## config.mk

```make
export PLATFORM = ihp-sg13g2
export DESIGN_NAME = div_issue_queue
export DESIGN_NICKNAME = d
export VERILOG_FILES = /design/src/rtl/div_issue_queue.sv
export SDC_FILE = /design/constraint.sdc
export NUM_CORES = 1
export LEC_CHECK = 0
export ABC_AREA = 1
export BUFFER_PORTS_ARGS = -buffer_cell sg13g2_buf_2
export CAP_MARGIN = 20
export CORE_MARGIN = 24
export CORE_UTILIZATION = 41
export DETAILED_ROUTE_END_ITERATION = 8
export MAX_ROUTING_LAYER = Metal4
export PLACE_DENSITY = 0.6
export SYNTH_ARGS = -nofsm -noshare
export SYNTH_HDL_FRONTEND = slang
export SYNTH_SLANG_ARGS = --single-unit
export TNS_END_PERCENT = 1
```

## constraint.sdc

```tcl
create_clock -name Clk -period 4.6 [get_ports Clk]
set_input_delay 0.46 -clock Clk [delete_from_list [all_inputs] [get_ports Clk]]
set_output_delay 0.46 -clock Clk [all_outputs]
set_load 0.005 [all_outputs]
```

## src/rtl/div_issue_queue.sv

```systemverilog
// rtl/div_issue_queue.sv - issue queue for divide instructions between dispatch and the divider
//
// Purpose
//   Holds up to DEPTH waiting divides in a collapsing queue (entry 0 is the
//   oldest), wakes their source operands from CDB broadcasts, discards entries
//   younger than a mispredicted branch, and issues the oldest ready entry
//   whenever the divider can accept one.
//
// Optional feature
//   DIV_IQ_BYPASS_EN : when defined, a source matching the current CDB
//   broadcast counts as ready for eligibility in the same cycle (the register
//   file must then be write-through). When undefined, a wakeup makes an entry
//   eligible from the next cycle on.
//
// Parameters
//   DEPTH  number of queue entries (2..8)
//   TAG_W  ROB tag width
//   PHY_W  physical register address width
//
// Ports
//   Clk, Resetb                          clock, asynchronous active-low reset
//   Dis_DivIssue, Dis_RobTag,
//   Dis_Rs/RtPhyAddr, Dis_Rs/RtReady,
//   Dis_RdPhyAddr, Dis_RdWrite           dispatch write port
//   Iq_DivFull                           all entries valid, dispatch must hold
//   Cdb_Valid, Cdb_RdPhyAddr,
//   Cdb_RdWrite                          CDB broadcast used for wakeup
//   Cdb_Flush, Rob_TopPtr, Cdb_RobDepth  mispredict flush by age
//   Div_ExeRdy                           divider can take a divide this cycle
//   Iss_Div, Iss_RobTag, Iss_Rs/RtPhyAddr,
//   Iss_RdPhyAddr, Iss_RdWrite           issue port (zero when Iss_Div=0)

module div_issue_queue #(
  parameter int DEPTH = 4,
  parameter int TAG_W = 5,
  parameter int PHY_W = 6
) (
  input  logic             Clk,
  input  logic             Resetb,
  input  logic             Dis_DivIssue,
  input  logic [TAG_W-1:0] Dis_RobTag,
  input  logic [PHY_W-1:0] Dis_RsPhyAddr,
  input  logic             Dis_RsReady,
  input  logic [PHY_W-1:0] Dis_RtPhyAddr,
  input  logic             Dis_RtReady,
  input  logic [PHY_W-1:0] Dis_RdPhyAddr,
  input  logic             Dis_RdWrite,
  output logic             Iq_DivFull,
  input  logic             Cdb_Valid,
  input  logic [PHY_W-1:0] Cdb_RdPhyAddr,
  input  logic             Cdb_RdWrite,
  input  logic             Cdb_Flush,
  input  logic [TAG_W-1:0] Rob_TopPtr,
  input  logic [TAG_W-1:0] Cdb_RobDepth,
  input  logic             Div_ExeRdy,
  output logic             Iss_Div,
  output logic [TAG_W-1:0] Iss_RobTag,
  output logic [PHY_W-1:0] Iss_RsPhyAddr,
  output logic [PHY_W-1:0] Iss_RtPhyAddr,
  output logic [PHY_W-1:0] Iss_RdPhyAddr,
  output logic             Iss_RdWrite
);

  typedef struct packed {
    logic [TAG_W-1:0] tag;
    logic [PHY_W-1:0] rs;
    logic             rs_rdy;
    logic [PHY_W-1:0] rt;
    logic             rt_rdy;
    logic [PHY_W-1:0] rd;
    logic             rd_write;
  } entry_t;

  logic [DEPTH-1:0] valid_q, valid_d;
  entry_t           ent_q [DEPTH];
  entry_t           ent_d [DEPTH];

  // Per-entry status derived from the registers and this cycle's inputs.
  logic [TAG_W-1:0] age      [DEPTH];
  entry_t           woken    [DEPTH];
  logic [DEPTH-1:0] flushed;
  logic [DEPTH-1:0] rs_hit;
  logic [DEPTH-1:0] rt_hit;
  logic [DEPTH-1:0] elig;
  logic [DEPTH-1:0] sel_oh;
  logic [DEPTH-1:0] keep;

  logic   cdb_wake;
  logic   iss_go;
  logic   dis_accept;
  entry_t dis_ent;

  assign cdb_wake = Cdb_Valid & Cdb_RdWrite;

  // The queue collapses on every removal, so it is full exactly when the
  // top slot holds a valid entry.
  assign Iq_DivFull = valid_q[DEPTH-1];

  // Age, flush, wakeup and eligibility for every stored entry.
  always_comb begin
    for (int i = 0; i < DEPTH; i++) begin
      // Modulo-2**TAG_W subtraction handles ROB tag wrap around the head.
      age[i]     = ent_q[i].tag - Rob_TopPtr;
      flushed[i] = valid_q[i] & Cdb_Flush & (age[i] > Cdb_RobDepth);
      rs_hit[i]  = cdb_wake & (ent_q[i].rs == Cdb_RdPhyAddr);
      rt_hit[i]  = cdb_wake & (ent_q[i].rt == Cdb_RdPhyAddr);

      woken[i]        = ent_q[i];
      woken[i].rs_rdy = ent_q[i].rs_rdy | rs_hit[i];
      woken[i].rt_rdy = ent_q[i].rt_rdy | rt_hit[i];

`ifdef DIV_IQ_BYPASS_EN
      elig[i] = valid_q[i] & woken[i].rs_rdy & woken[i].rt_rdy & ~flushed[i];
`else
      elig[i] = valid_q[i] & ent_q[i].rs_rdy & ent_q[i].rt_rdy & ~flushed[i];
`endif
    end
  end

  // Oldest-first select: lowest eligible index wins.
  always_comb begin
    logic found;
    found  = 1'b0;
    sel_oh = '0;
    for (int i = 0; i < DEPTH; i++) begin
      if (elig[i] && !found) begin
        sel_oh[i] = 1'b1;
        found     = 1'b1;
      end
    end
  end

  assign iss_go = Div_ExeRdy & (|elig);

  // Issue port: one-hot OR mux of the selected entry, all zero when idle.
  always_comb begin
    Iss_Div       = iss_go;
    Iss_RobTag    = '0;
    Iss_RsPhyAddr = '0;
    Iss_RtPhyAddr = '0;
    Iss_RdPhyAddr = '0;
    Iss_RdWrite   = 1'b0;
    for (int i = 0; i < DEPTH; i++) begin
      if (iss_go && sel_oh[i]) begin
        Iss_RobTag    = Iss_RobTag    | ent_q[i].tag;
        Iss_RsPhyAddr = Iss_RsPhyAddr | ent_q[i].rs;
        Iss_RtPhyAddr = Iss_RtPhyAddr | ent_q[i].rt;
        Iss_RdPhyAddr = Iss_RdPhyAddr | ent_q[i].rd;
        Iss_RdWrite   = Iss_RdWrite   | ent_q[i].rd_write;
      end
    end
  end

  // An entry survives the edge unless it is flushed or issued now.
  always_comb begin
    for (int i = 0; i < DEPTH; i++) begin
      keep[i] = valid_q[i] & ~flushed[i] & ~(iss_go & sel_oh[i]);
    end
  end

  // Incoming entry also sees a same-cycle broadcast so its wakeup is not lost.
  always_comb begin
    dis_ent.tag      = Dis_RobTag;
    dis_ent.rs       = Dis_RsPhyAddr;
    dis_ent.rs_rdy   = Dis_RsReady | (cdb_wake & (Dis_RsPhyAddr == Cdb_RdPhyAddr));
    dis_ent.rt       = Dis_RtPhyAddr;
    dis_ent.rt_rdy   = Dis_RtReady | (cdb_wake & (Dis_RtPhyAddr == Cdb_RdPhyAddr));
    dis_ent.rd       = Dis_RdPhyAddr;
    dis_ent.rd_write = Dis_RdWrite;
  end

  // Fullness is judged on the registered state, so a dispatch in a cycle
  // that also issues from a full queue is still dropped.
  assign dis_accept = Dis_DivIssue & ~Iq_DivFull & ~Cdb_Flush;

  // Compaction: the k-th surviving entry moves to slot k, then a dispatched
  // entry lands directly above the survivors, preserving age order.
  always_comb begin
    int cnt;
    cnt = 0;
    for (int j = 0; j < DEPTH; j++) begin
      valid_d[j] = 1'b0;
      ent_d[j]   = '0;
    end
    for (int i = 0; i < DEPTH; i++) begin
      if (keep[i]) begin
        for (int j = 0; j < DEPTH; j++) begin
          if (cnt == j) begin
            valid_d[j] = 1'b1;
            ent_d[j]   = woken[i];
          end
        end
        cnt = cnt + 1;
      end
    end
    if (dis_accept) begin
      for (int j = 0; j < DEPTH; j++) begin
        if (cnt == j) begin
          valid_d[j] = 1'b1;
          ent_d[j]   = dis_ent;
        end
      end
    end
  end

  always_ff @(posedge Clk or negedge Resetb) begin
    if (!Resetb) begin
      valid_q <= '0;
      for (int i = 0; i < DEPTH; i++) begin
        ent_q[i] <= '0;
      end
    end else begin
      valid_q <= valid_d;
      for (int i = 0; i < DEPTH; i++) begin
        ent_q[i] <= ent_d[i];
      end
    end
  end

endmodule

```

## ihp-sg13g2_excerpts/config.mk

```make
# Some lines of ihp-sg13g2/config.mk
# A value set with ?= is a default, which the design's own settings replace.
export DONT_USE_CELLS += \
sg13g2_lgcp_1 \
sg13g2_sighold \
sg13g2_slgcp_1 \
sg13g2_dfrbp_2
export IO_PLACER_V ?= Metal2
export IO_PLACER_H ?= Metal3
export CORE_MARGIN ?= 17.5
export PLACE_DENSITY ?= 0.65
export MIN_ROUTING_LAYER    ?= Metal2
export MAX_ROUTING_LAYER    ?= Metal5
```

## ihp-sg13g2_excerpts/tech.lef

```lef
# Some lines of ihp-sg13g2/lef/sg13g2_tech.lef
LAYER Metal1
  TYPE ROUTING ;
  DIRECTION HORIZONTAL ;
  PITCH 0.42 ;
  WIDTH 0.16 ;
END Metal1
LAYER Metal2
  TYPE ROUTING ;
  DIRECTION VERTICAL ;
  PITCH 0.48 ;
  WIDTH 0.20 ;
END Metal2
LAYER Metal3
  TYPE ROUTING ;
  DIRECTION HORIZONTAL ;
  PITCH 0.42 ;
  WIDTH 0.20 ;
END Metal3
LAYER Metal4
  TYPE ROUTING ;
  DIRECTION VERTICAL ;
  PITCH 0.48 ;
  WIDTH 0.20 ;
END Metal4
LAYER Metal5
  TYPE ROUTING ;
  DIRECTION HORIZONTAL ;
  PITCH 0.42 ;
  WIDTH 0.20 ;
END Metal5
# Some lines of ihp-sg13g2/lef/sg13g2_stdcell.lef
SITE CoreSite
  CLASS CORE ;
  SIZE 0.48 BY 3.78 ;
END CoreSite
```

## ihp-sg13g2_excerpts/setRC.tcl

```tcl
# Some lines of ihp-sg13g2/setRC.tcl
# Resistance in kohm and capacitance in pF, per um of wire. Final timing uses extracted values instead.
set_layer_rc -layer Metal2 -resistance 2.53519E-03 -capacitance 1.69121E-04
set_layer_rc -layer Metal3 -resistance 1.54329E-03 -capacitance 1.82832E-04
set_layer_rc -layer Metal4 -resistance 6.31424E-04 -capacitance 1.66454E-04
set_layer_rc -layer Metal5 -resistance 6.84051E-04 -capacitance 8.57431E-05
set_wire_rc -signal -resistance 2.07259E-03 -capacitance 1.73072E-04
set_wire_rc -clock -resistance 2.48603E-03 -capacitance 1.44812E-04
```

## ihp-sg13g2_excerpts/cells.lib

```liberty
/* Excerpt of the cell library that the flow read, with its values unchanged. It holds, for a
   selection of cell families, the type with the most instances after synthesis (run 1). It also
   covers part of the worst setup path after layout (run 1). Some of that path's arcs have their
   delay table, in full. Further tables are examples, with their first few index points only.
   Everything else is left out. */
/* ihp-sg13g2/lib/sg13g2_stdcell_typ_1p20V_25C.lib */
library (sg13g2_stdcell_typ_1p20V_25C) {
  delay_model : table_lookup;
  capacitive_load_unit (1,pf);
  leakage_power_unit : "1pW";
  time_unit : "1ns";
  voltage_unit : "1V";
  input_threshold_pct_fall : 50;
  input_threshold_pct_rise : 50;
  nom_temperature : 25;
  nom_voltage : 1.2;
  output_threshold_pct_fall : 50;
  output_threshold_pct_rise : 50;
  slew_lower_threshold_pct_fall : 20;
  slew_lower_threshold_pct_rise : 20;
  slew_upper_threshold_pct_fall : 80;
  slew_upper_threshold_pct_rise : 80;
  operating_conditions (sg13g2_stdcell_typ_1p20V_25C) {
    process : 1;
    temperature : 25;
    voltage : 1.2;
  }
  lu_table_template (TIMING_DELAY_7x7ds1) {
    variable_1 : input_net_transition;
    variable_2 : total_output_net_capacitance;
  }
  power_lut_template (passive_POWER_7x1ds1) {
    variable_1 : input_transition_time;
  }
  cell (sg13g2_a21oi_1) {
    area : 9.072;
    pin (Y) {
      direction : "output";
      function : "!((A1*A2)+B1)";
      max_capacitance : 0.3;
      timing () {
        related_pin : "A1";
        timing_sense : negative_unate;
        timing_type : combinational;
        cell_rise (TIMING_DELAY_7x7ds1) {
          index_1 ("0.0186, 0.0966, 0.174, 0.3294, 0.6408, 1.263, 2.5074");
          index_2 ("0.001, 0.0234, 0.039, 0.0648, 0.108, 0.18, 0.3");
          values ( \
            "0.0469102, 0.178703, 0.268736, 0.417645, 0.666346, 1.08112, 1.77306", \
            "0.0726478, 0.211162, 0.301619, 0.450773, 0.700058, 1.11469, 1.80719", \
            "0.0867366, 0.238452, 0.33006, 0.479457, 0.728737, 1.14493, 1.8359", \
            "0.104241, 0.286579, 0.384197, 0.536899, 0.787412, 1.20277, 1.8944", \
            "0.123357, 0.362764, 0.476565, 0.644055, 0.90416, 1.32262, 2.015", \
            "0.142695, 0.469674, 0.613915, 0.814119, 1.10644, 1.5496, 2.25152", \
            "0.167298, 0.610371, 0.806202, 1.06678, 1.42268, 1.93598, 2.69387" \
          );
        }
      }
    }
    pin (A1) {
      direction : "input";
      capacitance : 0.00301392;
      rise_capacitance : 0.00298592;
      fall_capacitance : 0.00304192;
    }
    pin (A2) {
      direction : "input";
      capacitance : 0.00304949;
      rise_capacitance : 0.00309582;
      fall_capacitance : 0.00300316;
    }
    pin (B1) {
      direction : "input";
      capacitance : 0.00287829;
      rise_capacitance : 0.0029488;
      fall_capacitance : 0.00280779;
    }
  }
  cell (sg13g2_dfrbpq_1) {
    area : 48.9888;
    cell_leakage_power : 510.516;
    pin (Q) {
      direction : "output";
      function : "IQ";
      max_capacitance : 0.3;
    }
    pin (CLK) {
      direction : "input";
      capacitance : 0.00276968;
      rise_capacitance : 0.00296935;
      fall_capacitance : 0.00253673;
      internal_power () {
        rise_power (passive_POWER_7x1ds1) {
          index_1 ("0.0186, 0.0966, 0.174");
          values ( \
            "0.0110468, 0.0106605, 0.0106869" \
          );
        }
      }
    }
    pin (D) {
      direction : "input";
      capacitance : 0.00141962;
      rise_capacitance : 0.00140953;
      fall_capacitance : 0.00142972;
    }
    pin (RESET_B) {
      direction : "input";
      capacitance : 0.00508666;
      rise_capacitance : 0.00509659;
      fall_capacitance : 0.00507838;
    }
    ff (IQ,IQN) {
      clear : "RESET_B'";
      clocked_on : "CLK";
      next_state : "D";
    }
  }
  cell (sg13g2_inv_1) {
    area : 5.4432;
    cell_leakage_power : 63.0032;
    pin (Y) {
      direction : "output";
      function : "!(A)";
      max_capacitance : 0.3;
    }
    pin (A) {
      direction : "input";
      capacitance : 0.00286745;
      rise_capacitance : 0.0029192;
      fall_capacitance : 0.00281571;
    }
  }
  cell (sg13g2_nand2_1) {
    area : 7.2576;
    cell_leakage_power : 81.2456;
    pin (Y) {
      direction : "output";
      function : "!(A*B)";
      max_capacitance : 0.3;
    }
    pin (A) {
      direction : "input";
      capacitance : 0.00288593;
      rise_capacitance : 0.00292764;
      fall_capacitance : 0.00284422;
    }
    pin (B) {
      direction : "input";
      capacitance : 0.00297812;
      rise_capacitance : 0.00309603;
      fall_capacitance : 0.0028602;
    }
  }
  cell (sg13g2_nand3_1) {
    area : 9.072;
    pin (Y) {
      direction : "output";
      function : "!(A*B*C)";
      max_capacitance : 0.3;
      timing () {
        related_pin : "A";
        timing_sense : negative_unate;
        timing_type : combinational;
        cell_rise (TIMING_DELAY_7x7ds1) {
          index_1 ("0.0186, 0.0966, 0.174, 0.3294, 0.6408, 1.263, 2.5074");
          index_2 ("0.001, 0.0234, 0.039, 0.0648, 0.108, 0.18, 0.3");
          values ( \
            "0.0256186, 0.0893872, 0.132626, 0.204086, 0.323584, 0.523091, 0.854981", \
            "0.0492942, 0.132368, 0.176997, 0.248766, 0.368561, 0.568178, 0.900278", \
            "0.0610425, 0.166523, 0.216295, 0.290763, 0.410918, 0.610094, 0.942383", \
            "0.0764684, 0.219743, 0.282208, 0.3685, 0.496372, 0.6983, 1.03041", \
            "0.093772, 0.296743, 0.380926, 0.493789, 0.64748, 0.868578, 1.20932", \
            "0.109851, 0.394886, 0.516224, 0.669968, 0.874703, 1.14801, 1.53438", \
            "0.116703, 0.512206, 0.685813, 0.909425, 1.19502, 1.56868, 2.06045" \
          );
        }
      }
    }
    pin (A) {
      direction : "input";
      capacitance : 0.00287977;
      rise_capacitance : 0.00291574;
      fall_capacitance : 0.0028438;
    }
    pin (B) {
      direction : "input";
      capacitance : 0.00300949;
      rise_capacitance : 0.00311491;
      fall_capacitance : 0.00290407;
    }
    pin (C) {
      direction : "input";
      capacitance : 0.00297917;
      rise_capacitance : 0.00310025;
      fall_capacitance : 0.00285809;
    }
  }
  cell (sg13g2_nor2_1) {
    area : 7.2576;
    cell_leakage_power : 82.9235;
    pin (Y) {
      direction : "output";
      function : "!(A+B)";
      max_capacitance : 0.3;
    }
    pin (A) {
      direction : "input";
      capacitance : 0.00304068;
      rise_capacitance : 0.00301218;
      fall_capacitance : 0.00306918;
    }
    pin (B) {
      direction : "input";
      capacitance : 0.00291906;
      rise_capacitance : 0.00299277;
      fall_capacitance : 0.00284534;
    }
  }
}
```

### Use of the excerpt's cells after synthesis (run 1)

Instances and area
* nand2_1: number 275, area of all instances 1995.8 um2
* nand3_1: number 129, area of all instances 1170.3 um2
* dfrbpq_1: number 108, area of all instances 5290.8 um2
* inv_1: number 94, area of all instances 511.7 um2
* nor2_1: number 93, area of all instances 675.0 um2
* a21oi_1: number 34, area of all instances 308.4 um2
* other types (28): number 447, area of all instances 5149.6 um2
* all cells: number 1180, area of all instances 15101.6 um2

### Slew, load and delay along the final worst setup path (run 1)

Extracted parasitics: loads include the wires, and delays are computed at the effective capacitance, not at the whole load.

* kind: input to output
* arrival at the input port: 0.4600 ns

Arcs
* buf_2: pins A to X, edges rise to rise, input wire delay 0.0000 ns, input transition 0.0001 ns, load capacitance 0.0242 pF, arc delay 0.0824 ns
* buf_1: pins A to X, edges rise to rise, input wire delay 0.0003 ns, input transition 0.0582 ns, load capacitance 0.0445 pF, arc delay 0.1908 ns
* nand2_1: pins B to Y, edges rise to fall, input wire delay 0.0005 ns, input transition 0.1861 ns, load capacitance 0.0074 pF, arc delay 0.1113 ns
* a21oi_1: pins A2 to Y, edges fall to rise, input wire delay 0.0001 ns, input transition 0.0709 ns, load capacitance 0.0170 pF, arc delay 0.1700 ns
* nand2_1: pins A to Y, edges rise to fall, input wire delay 0.0004 ns, input transition 0.1647 ns, load capacitance 0.0109 pF, arc delay 0.1228 ns
* a21oi_1: pins A1 to Y, edges fall to rise, input wire delay 0.0002 ns, input transition 0.0954 ns, load capacitance 0.0042 pF, arc delay 0.0922 ns
* nor2b_1: pins A to Y, edges rise to fall, input wire delay 0.0000 ns, input transition 0.0678 ns, load capacitance 0.0077 pF, arc delay 0.0555 ns
* nand2b_1: pins A_N to Y, edges fall to fall, input wire delay 0.0001 ns, input transition 0.0390 ns, load capacitance 0.0042 pF, arc delay 0.0850 ns
* nand3_1: pins A to Y, edges fall to rise, input wire delay 0.0000 ns, input transition 0.0398 ns, load capacitance 0.0072 pF, arc delay 0.0510 ns
* nand3_1: pins A to Y, edges rise to fall, input wire delay 0.0001 ns, input transition 0.0538 ns, load capacitance 0.0033 pF, arc delay 0.0700 ns
* nand2_1: pins A to Y, edges fall to rise, input wire delay 0.0000 ns, input transition 0.0568 ns, load capacitance 0.0170 pF, arc delay 0.0861 ns
* nand3_1: pins A to Y, edges rise to fall, input wire delay 0.0003 ns, input transition 0.0854 ns, load capacitance 0.0091 pF, arc delay 0.1184 ns
* nor2_1: pins B to Y, edges fall to rise, input wire delay 0.0001 ns, input transition 0.1029 ns, load capacitance 0.0035 pF, arc delay 0.0758 ns
* nand2_1: pins A to Y, edges rise to fall, input wire delay 0.0000 ns, input transition 0.0623 ns, load capacitance 0.0416 pF, arc delay 0.2218 ns
* inv_1: pins A to Y, edges fall to rise, input wire delay 0.0009 ns, input transition 0.2406 ns, load capacitance 0.0584 pF, arc delay 0.2987 ns
* buf_1: pins A to X, edges rise to rise, input wire delay 0.0010 ns, input transition 0.2658 ns, load capacitance 0.0608 pF, arc delay 0.2920 ns
* nand2_1: pins A to Y, edges rise to fall, input wire delay 0.0031 ns, input transition 0.2522 ns, load capacitance 0.0038 pF, arc delay 0.0940 ns
* nand4_1: pins A to Y, edges fall to rise, input wire delay 0.0000 ns, input transition 0.0705 ns, load capacitance 0.0097 pF, arc delay 0.0732 ns
* buf_2: pins A to X, edges rise to rise, input wire delay 0.0002 ns, input transition 0.0697 ns, load capacitance 0.0121 pF, arc delay 0.0977 ns

* arrival: 2.8563 ns
* data required time: 4.1400 ns
* path slack: 1.2837 ns

==> impl_results.md, run 1 <==
* Post-Syn Area at 15100 sq um
* DRT Wirelength at 42.1 mm
* Leakage power at 1290 nW
* CTS tree: built
* Sw Ratio at 0.301
* Placed Cells at 1289
* Max clock buf depth at 2
* Vias/cell at 6.69
* Worst path cell trace: buf_2 > buf_1 > nand2_1 > a21oi_1 > nand2_1 > a21oi_1 > nor2b_1 > nand2b_1 > nand3_1 > nand3_1 > nand2_1 > nand3_1 > nor2_1 > nand2_1 > inv_1 > buf_1 > nand2_1 > nand4_1 > buf_2
* Slew HR at 0.810
* Worst vdd ir at 7630 uV
* Setup slack, reg-to-reg at 1450 ps
* Setup Skew at 20.4 ps
* Global routing usage on Metal3 at 0.156
* CP arrival at 2860 ps
* PwrDens at 191 nW/um^2
* Cell mode on critical path: nand2_1
* Pre-CTS WS at 1120 ps
* Comb pwr share at 0.255
* Setup crit start: Rob_TopPtr[1]
* Die Ht at 240 um
* Status: complete, but fails checks
* DRC errors left at 0
* PostCTS Resize Cnt at 0
* DP HPWL at 32.9 mm
* Critical path's slowest cell: inv_1
* Post-route clock period utilization at 0.721
* Main synth FF type: dfrbpq_1
* Initial Util at 0.417
* First DRT Iteration DRCs at 478
* Share of cells above drive strength 1 at 0.119
* Slew @ Worst Pin at 475 ps
* DR vias at 8768
* IO Pins at 75
* Worst hold slack at 349 ps
* Grt peak-use layer: Metal2
* Metal4 Resource Use GR at 0.00173
* Clk root buf: buf_8
* Routability congestion estimate at 0.643
* Final hold vios at 0
* HP Class: flop to flop
* Max-fanout violation count at 1
* Net Switching at 0.940 mW
* Max Clock Freq at 302 MHz
* Synth Register Bits at 108
* Clock sink count at 108
* RSZ-0062 raised after global routing: false
* Clk pwr share at 0.260
* Syn_area_per_cell at 12.8 sq um
* PortBufs at 74
* Layout Cells excl Fill at 1310
* Crit path time final at 3320 ps
* Drt first pass iters at 5
* First-pass GRT wire length at 62.8 mm
* Hold path start: ent_q[84]
* Max Cap Viol at 0
* Net count after synthesis at 1229
* Max incr delay on CP at 300 ps
* CTS Hold Bufs at 0
* Placeable Area at 36200 sq um
* Die width at 240 um
* Top post-synthesis cells by area: dfrbpq_1 (35%), nand2_1 (13%), nand3_1 (7.7%)
* Setup crit end kind: output pin
* Setup TNS at 0 ps
* Worst Setup EP: Iss_RsPhyAddr[3]
* CTS buffer count at 17
* Sequential share of the synthesized area at 0.350
* Ant. Diodes at 0
* GR Util Metal2 at 0.231
* Initial antenna violation count at 0
* Slack of the critical path at 1280 ps
* Critical R2R Capture: ent_q[35]
* Flop pwr share at 0.485
* Max FO, Critical Path at 8
* Placed inst area at 15600 sq um
* Setup Viol. Count Final at 0
* Avg WL per Cell at 32.1 um
* Setup Fix Bufs, Post-CTS at 0
* Synth area leader: dfrbpq_1
* DIE AREA at 57600 sq um
* Post-route ant nets at 0
* Global route total overflow at 0
* R2R depth at 24
* Fin nets at 1357
* Tapcells at 0
* Cell Rows at 50
* CP Data Required Time at 4140 ps
* CTS HTree Levels at 4
* Post-layout util at 0.452
* Final instance area at 16300 sq um
* Area Growth Syn to Fin at 8.22%
* Yosys cell types at 34
* Worst-Skew Late Latency at 320 ps
* Synth Warn # at 1
* Nature of the critical path startpoint: input port
* RR Startpoint: ent_q[100]
* Synth Instances at 1180
* Pint at 2.18 mW
* Largest net degree at the start of global routing at 17
* Vias in the first global route at 8703
* Final Max Slew Viols at 0
* Top cell type's share of synthesized area at 0.350
* Failing checks: fanout limit
* CTS clock-pin slew for the worst setup and hold paths at 30 ps
* Final Power at 3.12 mW
* Total GRT Usage at 0.132
* Worst setup path category: input port to output pin
[cell type report]
type	instances	area [sq um]
Timing Repair Buffer	179	1440
Clock inverter	4	21.8
Inverter	103	591
Fill cell	2337	19900
Multi-Input combinational cell	899	8260
Clock buffer	17	749
Sequential cell	108	5290
[per-layer routing]
metal | vias up | part of all wire | wire length (um)
Metal1 | 4279 | - | -
Metal3 | 363 | 0.46 | 19300
Metal2 | 4126 | 0.49 | 20400
Metal4 | 0 | 0.055 | 2310
Metal5 | - | 0 | 0
[kinds of logic after synthesis]
| family | Yosys count | share of synthesized area |
|---|---|---|
| and+or+nand+nor | 679 | 0.383 |
| xor gates and xnor gates | 41 | 0.0394 |
| DFF | 108 | 0.350 |
| buffers and inverters | 173 | 0.103 |
| AOI/OAI and AO/OA | 179 | 0.124 |
[cells in the final DEF, fill, tap and decap left out, types with 13 or more instances in the layout]
cell type	synthesis	routed
nor2_1	93	93
nand2_1	275	275
nor2b_1	67	67
nand2_2	20	20
buf_2	11	75
xnor2_1	30	30
nor3_2	19	19
o21ai_1	40	40
a21oi_1	34	34
nand4_1	27	27
a22oi_1	88	88
inv_1	94	98
nand2b_1	13	13
buf_16	5	16
nand3_1	129	129
buf_1	35	104
dfrbpq_1	108	108
[power groups by stage]
stage / registers [mW] / logic (mW) / clock network (mW)
after global placement: 1.53 / 0.770 / 0
after global routing: 1.52 / 0.863 / 0.851
after floorplan: 1.50 / 0.682 / 0
after detailed placement: 1.53 / 0.777 / 0
after CTS: 1.52 / 0.779 / 0.813
final: 1.52 / 0.796 / 0.811
[registers in the layout (all words and copies together) (netlist names)]
signal / count
valid_q: 4
ent_q: 104
[worst max-delay path, delay by kind of cell]
family / cells / cell delay, ps
buffers and inverters: 5 / 960
AO/OA/AOI/OAI: 2 / 260
AND/OR/NAND/NOR: 12 / 1160
[how the worst min path moves through the flow]
| stage | endpoint | slack (ps) | cells after the start |
|---|---|---|---|
| floorplan | ent_q[78] | 310 | 2 |
| global placement | ent_q[82] | 330 | 2 |
| detailed placement | ent_q[82] | 330 | 2 |
| CTS | ent_q[82] | 350 | 2 |
| global route | ent_q[28] | 370 | 1 |
| finish | ent_q[84] | 350 | 2 |
[cell usage after synthesis (2+ instances only)]
cell type    n
inv_4        4
nor2_2       7
a21oi_1     34
nand2_2     20
and3_1       2
a21oi_2      4
dfrbpq_1   108
buf_2       11
buf_1       35
and4_1       3
o21ai_1     40
a221oi_1    12
xnor2_1     30
nand3_1    129
buf_4        7
nand2b_2     2
nor2b_1     67
and2_1       3
nand2b_1    13
a22oi_1     88
buf_8       12
nand4_1     27
nor4_1       2
nor3_1      11
nor2b_2      3
buf_16       5
inv_2        5
nor3_2      19
inv_1       94
nand3b_1     3
xor2_1      11
nor2_1      93
nand2_1    275
Power figures use the tool's default switching activity.
==> run 2: changes to the inputs <==
Clock period 4.6 ns to 3.2 ns, I/O delays scaled along.
==> impl_results.md, run 2 (synthesis gave the netlist of run 1 again) <==
* Status: complete, but fails checks
* Failing checks: fanout limit
* Placed inst area at 15700 sq um (+0.63%)
* Leakage power at 1290 nW (-0.11%)
* RR Startpoint: ent_q[47]
* Critical path's slowest cell: buf_1
* Worst Setup EP: Iss_RobTag[4]
* PortBufs at 74 (unchanged)
* Critical path depth at 19 (unchanged)
* CTS buffer count at 17 (unchanged)
* RSZ-0062 raised after global routing: false
* Post-route clock period utilization at 0.870
* PostCTS Resize Cnt at 0 (unchanged)
* Slew @ Worst Pin at 577 ps (+102 ps)
* Cell mode on critical path: nand2_1
* First-pass GRT wire length at 63.7 mm (+1.4%)
* Worst-Skew Late Latency at 310 ps (about the same)
* Metal3 Routed Length at 19.7 mm (+1.9%)
* Setup slack, reg-to-reg at 610 ps (-840 ps)
* HP Class: input port to async pin
* PwrDens at 275 nW/um^2 (+44%)
* Final instance area at 16400 sq um (+0.60%)
* Final Max Slew Viols at 0 (unchanged)
* Worst hold slack at 240 ps (-109 ps)
* Max Cap Viol at 0 (unchanged)
* Clock sink count at 108 (unchanged)
* Initial antenna violation count at 0 (unchanged)
* R2R depth at 21 (-13%)
* CTS HTree Levels at 4 (unchanged)
* Cell Rows at 50 (unchanged)
* Slew HR at 0.770 (-0.0405)
* Vias in the first global route at 8798 (+1.1%)
* Routability congestion estimate at 0.650 (+1.2%)
* Max Clock Freq at 359 MHz
* Max clock buf depth at 2 (unchanged)
* DP HPWL at 33.2 mm (+0.74%)
* Placeable Area at 36200 sq um (unchanged)
* CTS Hold Bufs at 0 (unchanged)
* Pre-CTS WS at 344 ps (-775 ps)
* Setup Viol. Count Final at 0 (unchanged)
* Area Growth Syn to Fin at 8.86%
* Avg WL per Cell at 32.0 um (-0.47%)
* Die Ht at 240 um (unchanged)
* Share of cells above drive strength 1 at 0.123 (+0.00364)
* Setup TNS at 0 ps (unchanged)
* CP arrival at 2460 ps (-400 ps)
* Largest net degree at the start of global routing at 17 (unchanged)
* Setup crit end kind: output pin
* Max-fanout violation count at 1 (unchanged)
* Max reg flops at 104 (unchanged)
* Total GRT Usage at 0.133 (+0.00172)
* Vias/cell at 6.65 (-0.63%)
* Clk root buf: buf_8
* Worst setup path category: flop to output pin
* CTS tree: built
* CP Data Required Time at 2880 ps (-1260 ps)
* Critical R2R Capture: valid_q[1]
* Tapcells at 0 (unchanged)
* Max FO, Critical Path at 8 (unchanged)
* IO Pins at 75 (unchanged)
* Post-route ant nets at 0 (unchanged)
* Worst path cell trace: inv_1 > nand2_2 > a21oi_1 > nand2b_2 > nand3_1 > nand2_1 > nand2_1 > nand2_1 > a21oi_1 > nand2_1 > nand2_2 > nor2_2 > nor2_1 > nand2_1 > inv_1 > buf_1 > nand2_1 > nand3_1 > buf_2
* Buf+Inv Stages, Crit Path at 4 (-1)
* DIE AREA at 57600 sq um (unchanged)
* DRC errors left at 0 (unchanged)
* Placed Cells at 1299 (+0.78%)
* DR vias at 8779 (+0.13%)
* Drt first pass iters at 5 (unchanged)
* Final hold vios at 0 (unchanged)
* Ant. Diodes at 0 (unchanged)
* Most common cell after layout, fill and taps aside: nand2_1
* Max incr delay on CP at 280 ps (-20 ps)
* Initial Util at 0.417 (unchanged)
* Most frequent cells in the layout: nand2_1 (275), nand3_1 (129), dfrbpq_1 (108), buf_1 (108), inv_1 (98)
* Slack of the critical path at 416 ps (-867 ps)
* Top Registers: ent_q (104), valid_q (4)
* Die width at 240 um (unchanged)
* Wire length on Metal4 at 2.35 mm (+1.7%)
* Setup Fix Bufs, Post-CTS at 0 (unchanged)
* Setup crit start: ent_q[47]
* Wl on Metal2 at 20.2 mm (-1.4%)
* CP top delay family: simple AND/OR/NAND/NOR gates
* Largest Register: ent_q
* CTS clock-pin slew for the worst setup and hold paths at 30 ps (about the same)
* Setup Skew at 7.42 ps (-13.0 ps)
* Layout Cells excl Fill at 1320 (+0.76%)
* Nature of the critical path startpoint: flop
* Global route total overflow at 0 (unchanged)
* Fin nets at 1367 (+0.74%)
* Worst vdd ir at 5800 uV (-24%)
* Crit path time final at 2780 ps
* DRT Wirelength at 42.2 mm (+0.29%)
* First DRT Iteration DRCs at 478 (unchanged)
[run 2: cell count changes in the layout (fill, tap and decap cells not counted), sizes merged]
cell and change:
buf +10
[run 2: per-layer routing]
layer   share of wire  GRT usage  up-vias
Metal1              -          -     4303
Metal2           0.48      0.230     4114
Metal3           0.47      0.159      362
Metal4          0.056    0.00353        0
Metal5              0          -        -
[run 2: cell type report]
| class | count | area, sq um |
|---|---|---|
| fillers | 2325 | 19800 |
| multi-input cells | 899 | 8260 |
| flip-flops and latches | 108 | 5290 |
| repair buffers | 189 | 1530 |
| clock buffers | 17 | 749 |
| inverters | 103 | 591 |
| clock inverters | 4 | 21.8 |
[run 2: through the flow]
step                power [mW]  utilization
floorplan                 3.14            -
global placement          3.35        0.433
detailed placement        3.35        0.433
CTS                       4.51        0.454
global route              4.70        0.454
finish                    4.52        0.454
[run 2: worst min path at each step]
| stage | end |
|---|---|
| after global placement | ent_q[79] |
| final | ent_q[57] |
| after floorplan | ent_q[78] |
| after global routing | ent_q[5] |
| after detailed placement | ent_q[83] |
| after CTS | ent_q[57] |
[run 2: power breakdown]
part | internal [mW] | total [mW] | switching [mW]
clock | 0.753 | 1.16 | 0.410
combinational | 0.343 | 1.18 | 0.838
sequential | 2.07 | 2.18 | 0.105
